--- config.mk ---
export PLATFORM = asap7
export DESIGN_NAME = ap_txn_profiler
export DESIGN_NICKNAME = d
export VERILOG_FILES = /design/src/rtl/ap_txn_profiler.sv
export SDC_FILE = /design/constraint.sdc
export NUM_CORES = 2
export LEC_CHECK = 0
export BUFFER_PORTS_ARGS = -buffer_cell BUFx2_ASAP7_75t_R
export CORE_MARGIN = 1
export CORE_UTILIZATION = 55
export CORNER = BC
export DETAILED_ROUTE_END_ITERATION = 12
export PLACE_DENSITY = 0.79
export SKIP_CTS_REPAIR_TIMING = 1
export SLEW_MARGIN = 20
export SYNTH_ARGS = -nofsm -noshare
export SYNTH_HDL_FRONTEND = slang
export SYNTH_SLANG_ARGS = --single-unit
--- constraint.sdc ---
# times in ps, capacitances in fF
create_clock -name clock -period 390 [get_ports clock]
set_clock_uncertainty 5 [all_clocks]
set_input_delay 117 -clock clock [delete_from_list [all_inputs] [get_ports clock]]
set_output_delay 117 -clock clock [all_outputs]
set_load 1 [all_outputs]
--- src/rtl/ap_txn_profiler.sv ---
// ap_txn_profiler: per-transaction profiler for an ap_ctrl_hs/ap_ctrl_chain block.
// Watches the block-level handshake and, for every completed transaction,
// emits {id, latency, interval, stall} on a valid/ready record stream.
module ap_txn_profiler #(
    parameter int CNT_W = 32,
    parameter int ID_W  = 16,
    parameter int DEPTH = 8
) (
    input  logic                       clock,
    input  logic                       reset,
    input  logic                       ap_start,
    input  logic                       ap_ready,
    input  logic                       ap_done,
    input  logic                       ap_continue,
    input  logic                       finish,
    output logic                       rec_valid,
    input  logic                       rec_ready,
    output logic [ID_W-1:0]            rec_id,
    output logic [CNT_W-1:0]           rec_latency,
    output logic [CNT_W-1:0]           rec_interval,
    output logic [CNT_W-1:0]           rec_stall,
    output logic [$clog2(DEPTH):0]     in_flight,
    output logic [15:0]                drop_cnt,
    output logic                       orphan_err,
    output logic                       finished
);

    localparam int AW = $clog2(DEPTH);
    localparam logic [AW:0] FULL_CNT = (AW+1)'(DEPTH);

    localparam logic [1:0] ST_IDLE     = 2'd0;
    localparam logic [1:0] ST_RUN      = 2'd1;
    localparam logic [1:0] ST_DRAIN    = 2'd2;
    localparam logic [1:0] ST_FINISHED = 2'd3;

    logic [1:0]       state;
    logic [CNT_W-1:0] cyc;
    logic [CNT_W-1:0] last_start_ts;
    logic             have_start;
    logic [CNT_W-1:0] stall_acc;
    logic [ID_W-1:0]  next_id;
    logic [15:0]      drops;
    logic             orphan;

    // In-flight start timestamps and the interval measured at each start
    logic [CNT_W-1:0] ts_mem [DEPTH];
    logic [CNT_W-1:0] iv_mem [DEPTH];
    logic [AW-1:0]    ts_wr;
    logic [AW-1:0]    ts_rd;
    logic [AW:0]      ts_cnt;

    // Completed records waiting for the consumer
    logic [ID_W-1:0]  rid_mem  [DEPTH];
    logic [CNT_W-1:0] rlat_mem [DEPTH];
    logic [CNT_W-1:0] riv_mem  [DEPTH];
    logic [CNT_W-1:0] rst_mem  [DEPTH];
    logic [AW-1:0]    rec_wr;
    logic [AW-1:0]    rec_rd;
    logic [AW:0]      rec_cnt;

    logic             start_en;
    logic             done_en;
    logic             ts_empty;
    logic             ts_full;
    logic             ts_pop;
    logic             ts_push;
    logic             bypass;
    logic             orphan_hit;
    logic             start_drop;
    logic             start_taken;
    logic [CNT_W-1:0] new_interval;
    logic             rec_make;
    logic             rec_pop;
    logic             rec_push;
    logic             rec_drop;
    logic [CNT_W-1:0] rec_lat_new;
    logic [CNT_W-1:0] rec_iv_new;

    // Event decode: pop is resolved before push, so a full FIFO still takes a start alongside a done
    always_comb begin
        start_en     = ap_start && ap_ready && ((state == ST_IDLE) || (state == ST_RUN));
        done_en      = ap_done && ap_continue && (state != ST_FINISHED);
        ts_empty     = (ts_cnt == '0);
        ts_full      = (ts_cnt == FULL_CNT);
        ts_pop       = done_en && !ts_empty;
        bypass       = done_en && ts_empty && start_en;
        orphan_hit   = done_en && ts_empty && !start_en;
        ts_push      = start_en && !bypass && (!ts_full || ts_pop);
        start_drop   = start_en && !bypass && ts_full && !ts_pop;
        start_taken  = ts_push || bypass;
        new_interval = have_start ? (cyc - last_start_ts) : '0;
        rec_make     = ts_pop || bypass;
        rec_pop      = (rec_cnt != '0) && rec_ready;
        rec_push     = rec_make && ((rec_cnt != FULL_CNT) || rec_pop);
        rec_drop     = rec_make && !rec_push;
        rec_lat_new  = bypass ? '0 : (cyc - ts_mem[ts_rd]);
        rec_iv_new   = bypass ? new_interval : iv_mem[ts_rd];
    end

    // Free-running saturating cycle counter plus start bookkeeping
    always_ff @(posedge clock or negedge reset) begin
        if (!reset) begin
            cyc           <= '0;
            last_start_ts <= '0;
            have_start    <= 1'b0;
        end else begin
            if (cyc != '1) begin
                cyc <= cyc + 1'b1;
            end
            if (start_taken) begin
                last_start_ts <= cyc;
                have_start    <= 1'b1;
            end
        end
    end

    // Continue-stall accumulator, handed to the record on the done event
    always_ff @(posedge clock or negedge reset) begin
        if (!reset) begin
            stall_acc <= '0;
        end else if (done_en) begin
            stall_acc <= '0;
        end else if (ap_done && !ap_continue && (stall_acc != '1)) begin
            stall_acc <= stall_acc + 1'b1;
        end
    end

    // Timestamp FIFO holding one entry per started transaction
    always_ff @(posedge clock or negedge reset) begin
        if (!reset) begin
            ts_wr  <= '0;
            ts_rd  <= '0;
            ts_cnt <= '0;
            for (int i = 0; i < DEPTH; i++) begin
                ts_mem[i] <= '0;
                iv_mem[i] <= '0;
            end
        end else begin
            if (ts_push) begin
                ts_mem[ts_wr] <= cyc;
                iv_mem[ts_wr] <= new_interval;
                ts_wr         <= ts_wr + 1'b1;
            end
            if (ts_pop) begin
                ts_rd <= ts_rd + 1'b1;
            end
            case ({ts_push, ts_pop})
                2'b10:   ts_cnt <= ts_cnt + 1'b1;
                2'b01:   ts_cnt <= ts_cnt - 1'b1;
                default: ts_cnt <= ts_cnt;
            endcase
        end
    end

    // Record FIFO, read first-word-fall-through from the head entry
    always_ff @(posedge clock or negedge reset) begin
        if (!reset) begin
            rec_wr  <= '0;
            rec_rd  <= '0;
            rec_cnt <= '0;
            next_id <= '0;
            for (int i = 0; i < DEPTH; i++) begin
                rid_mem[i]  <= '0;
                rlat_mem[i] <= '0;
                riv_mem[i]  <= '0;
                rst_mem[i]  <= '0;
            end
        end else begin
            if (rec_make) begin
                next_id <= next_id + 1'b1;
            end
            if (rec_push) begin
                rid_mem[rec_wr]  <= next_id;
                rlat_mem[rec_wr] <= rec_lat_new;
                riv_mem[rec_wr]  <= rec_iv_new;
                rst_mem[rec_wr]  <= stall_acc;
                rec_wr           <= rec_wr + 1'b1;
            end
            if (rec_pop) begin
                rec_rd <= rec_rd + 1'b1;
            end
            case ({rec_push, rec_pop})
                2'b10:   rec_cnt <= rec_cnt + 1'b1;
                2'b01:   rec_cnt <= rec_cnt - 1'b1;
                default: rec_cnt <= rec_cnt;
            endcase
        end
    end

    // Saturating drop counter and sticky orphan-done flag
    always_ff @(posedge clock or negedge reset) begin
        if (!reset) begin
            drops  <= '0;
            orphan <= 1'b0;
        end else begin
            if ((start_drop || rec_drop) && (drops != 16'hFFFF)) begin
                drops <= drops + 1'b1;
            end
            if (orphan_hit) begin
                orphan <= 1'b1;
            end
        end
    end

    // Run-control FSM: finish stops new starts, then waits for everything to drain
    always_ff @(posedge clock or negedge reset) begin
        if (!reset) begin
            state <= ST_IDLE;
        end else begin
            case (state)
                ST_IDLE: begin
                    if (finish) begin
                        state <= ST_DRAIN;
                    end else if (start_en) begin
                        state <= ST_RUN;
                    end
                end
                ST_RUN: begin
                    if (finish) begin
                        state <= ST_DRAIN;
                    end
                end
                ST_DRAIN: begin
                    if (ts_empty && (rec_cnt == '0) && !rec_make) begin
                        state <= ST_FINISHED;
                    end
                end
                default: state <= ST_FINISHED;
            endcase
        end
    end

    // Output mapping straight from registered state
    always_comb begin
        rec_valid    = (rec_cnt != '0);
        rec_id       = rid_mem[rec_rd];
        rec_latency  = rlat_mem[rec_rd];
        rec_interval = riv_mem[rec_rd];
        rec_stall    = rst_mem[rec_rd];
        in_flight    = ts_cnt;
        drop_cnt     = drops;
        orphan_err   = orphan;
        finished     = (state == ST_FINISHED);
    end

endmodule
==> impl_metrics.py <==
metrics = {
    "clocking": {
        "clk_pin_slew_ps": 14,
        "cts.sinks": 1560,
        "h-tree-depth": 3,
        "cts_buffer_depth": 3,
        "numCtsBuffers": 81,
        "clock_latency_ps": 83,
        "cts_tree": "done",
        "cts_root_buf": "BUFx16f",
    },
    "layout": {
        "regArea_um2": 591,
        "nFillCells": 10700,
        "area_delta_synth_final_pct": 12.5,
        "finalInstanceArea_mm2": 0.00141,
        "multi_input_area_um2": 579,
        "drive_gt1_frac": 0.314,
        "nets": 10500,
        "antennaDiodeCount": 0,
    },
    "floorplan": {
        "rows": 176,
        "ios": 143,
        "die_area_mm2": 0.00248,
        "fp.coreArea_mm2": 0.00227,
        "start_util": 0.553,
        "die_h_um": 49.8,
        "die_w_um": 49.8,
    },
    "grt": {
        "grt_overflow_total": 0,
        "grt_pass1_vias": 78500,
        "grt_usage": 0.139,
        "grt_max_degree": 116,
        "grt_pass1_wl_mm": 44.7,
    },
    "synthesis": {
        "ys_types": 47,
        "synth.most_common_cell": "DFFASRHQNx1",
        "ys_seq_area_frac": 0.472,
        "synth.top_cell.area_share": 0.472,
        "synthFlopType": "DFFASRHQNx1",
        "async_flop_share": 1.00,
        "synth_area_mm2": 0.00125,
        "yosys.area.top_type": "DFFASRHQNx1",
        "ys_top_cells_by_area": "DFFASRHQNx1, NAND2x1, OA21x2, AO21x1, OA211x2",
        "syn_inst": 8770,
        "synth_warnings": 1,
        "synth_seq_cells": 1560,
        "avgSynthCellArea_um2": 0.143,
        "synth_commonest_cells": "DFFASRHQNx1, NAND2x1, OA21x2, AO21x1, INVx1",
    },
    "worst_setup_path": {
        "start_kind": "flop",
        "endpoint_kind": "primary output",
        "crit_start": "rec_rd[0]$_DFFE_PN0P_",
        "critPathKind": "flop to primary output",
        "crit_chain": "BUFx10 -> INVx5 -> BUFx24 -> OA211x2 -> AO21x1 -> OA21x2 -> BUFx2",
        "crit_arrival_ps": 316,
        "crit_family": "compound AO/OA/AOI/OAI gates",
        "cpPeakStageDelay_ps": 52,
        "worstPathRequired_ps": 268,
        "cp.depth": 7,
        "worstReg2RegStart": "ts_rd[0]$_DFFE_PN0P_",
        "slowest_stage": "OA211x2",
        "reg2regPathDepth": 13,
        "worst-path-buf-inv": 4,
        "cp_max_fo": 37,
        "rrSetupSlack_ps": -21,
    },
    "routing": {
        "vias_per_cell": 8.16,
        "drtIter0Drc": 2264,
        "drt-pass1-iter-count": 4,
        "postRouteAntennaNets": 0,
        "drc_errors": 0,
        "routed_wl_mm": 29.8,
        "wl_m2_mm": 9.15,
        "wl_m4_mm": 4.43,
        "wl_m3_mm": 15.9,
        "post_drt_wl_per_cell_um": 2.73,
        "vias": 89300,
    },
    "timing": {
        "fin_setup_tns_ps": -5291,
        "hold_viol": 0,
        "worstMarginPinSlew_ps": 225,
        "setup_viol": 279,
        "min_period_over_period": 1.12,
        "worst_slack_ps": -48.3,
        "fmax_mhz": 2280,
        "period_needed_ps": 438,
        "relSlewSlack": 0.297,
        "slew_viol_final": 0,
        "rsz0062_at_grt": "true",
    },
    "power_and_ir_drop": {
        "p_per_area_mw_per_mm2": 11200,
        "p_clk_frac": 0.346,
        "power_frac_comb": 0.358,
        "p_leak_nw": 904,
        "vdd_drop_max_v": 0.00857,
        "power.switching_mw": 5.15,
        "intPower_mw": 10.7,
        "power_switching_share": 0.326,
        "power_frac_seq": 0.296,
    },
    "min_path": {
        "hold_depth": 1,
        "worstHoldStart": "rlat_mem[55]$_DFFE_PN0P_",
        "holdCritPathClass": "flop to flop",
    },
    "place": {
        "place_area_mm2": 0.00136,
        "pre_cts_slack_ps": -7.04,
        "post-dp-hpwl_mm": 20.2,
        "routabilityCongestion": 0.596,
        "port_buffers": 142,
    },
    "status": {
        "outcome": "finished with violations",
        "failed_checks": "negative setup slack",
    },
    "flow_run": {
        "maxCapViolCount": 0,
    },
}
[worst paths after layout]
kind | to
worst max-delay path | rec_stall[10]
worst min-delay path | rlat_mem[55]$_DFFE_PN0P_
worst max register to register | rlat_mem[93]$_DFFE_PN0P_
worst min register to register | rlat_mem[55]$_DFFE_PN0P_
max in group asynchronous | iv_mem[224]$_DFFE_PN0P_
min in group asynchronous | rst_mem[75]$_DFFE_PN0P_
[routing by layer]
layer,part of all wire,up-vias,global-route usage
M1,-,30900,-
M2,0.31,50500,0.331
M3,0.53,7490,0.308
M4,0.15,389,0.0258
M5,0.013,6,0.0152
M6,0.00013,0,0
M7,0,-,0
[placed cells by master (no fill, tap or decap), drive strengths merged]
master / netlist / routed
OR2: 160 / 160
AO21: 766 / 766
OAI22: 56 / 56
OA221: 1 / 1
OR3: 308 / 308
NOR3: 9 / 9
NAND3: 10 / 10
AO31: 38 / 38
INV: 723 / 747
NAND2: 1225 / 1225
AOI221: 1 / 1
OR4: 45 / 45
XOR2: 47 / 47
FA: 6 / 6
AO33: 13 / 13
AND2: 474 / 474
AO211: 3 / 3
OA211: 573 / 573
OR5: 10 / 10
TIEHI: 1 / 1560
OA31: 23 / 23
AND4: 13 / 13
AND3: 144 / 144
AOI22: 2 / 2
AND5: 1 / 1
DFFASRHQN: 1560 / 1560
AO32: 2 / 2
NOR2: 395 / 395
AOI21: 262 / 262
OA21: 881 / 881
AOI211: 5 / 5
XNOR2: 114 / 114
AO22: 13 / 13
BUF: 713 / 855
CKINVDC: 0 / 4
OAI21: 121 / 121
MAJ: 42 / 42
AO221: 10 / 10
[final cells by class]
class	instances	share of cell area
Timing Repair Buffer	737	0.0584
Inverter	723	0.0226
Tie cell	1560	0.0483
Sequential cell	1560	0.419
Clock inverter	28	0.00254
Tap cell	441	0.00911
Multi-Input combinational cell	5773	0.410
Clock buffer	118	0.0298
[worst reg2reg max path, stage delays in order, from the launching register on]
cell and delay [ps]:
DFFASRHQNx1 48, BUFx6f 23, BUFx6f 39, NAND2x1 25, OA211x2 21, OR3x1 14
AND2x2 18, XNOR2x2 31, OR4x1 33, OR4x1 30, OA21x2 25, OA21x2 21
XOR2x2 37, AO31x2 24
[through the flow]
stage / utilization / hold WS, ps / power, mW / instances
floorplan: - / 31.3 / 8.83 / 10300
global placement: 0.599 / 32.5 / 10.1 / 10800
detailed placement: 0.599 / 32.7 / 10.1 / 10800
CTS: 0.620 / 19.5 / 15.5 / 10900
global route: 0.623 / 31.4 / 16.2 / 10900
finish: 0.623 / 32.6 / 15.8 / 10900
[cells by family after synthesis]
group,synth area share
other,0.0000349
xor gates and xnor gates,0.0206
AOI/OAI and AO/OA,0.238
and+or+nand+nor,0.197
adders and majority gates,0.00537
buffers and inverters,0.0678
DFF,0.472
[state kept, by name (all words and copies together), names as in the netlist, 32 cells and up]
name           cells
iv_mem           256
cyc               32
last_start_ts     32
rlat_mem         256
rid_mem          128
stall_acc         32
riv_mem          256
ts_mem           256
rst_mem          256
[power by group through the flow]
stage,Clock [mW],Sequential [mW],Combinational [mW]
final,5.47,4.68,5.65
after floorplan,0,4.77,4.07
after global routing,5.65,4.67,5.84
after detailed placement,0,4.80,5.31
after global placement,0,4.80,5.28
after CTS,5.47,4.69,5.33
Power figures use the tool's default switching activity.
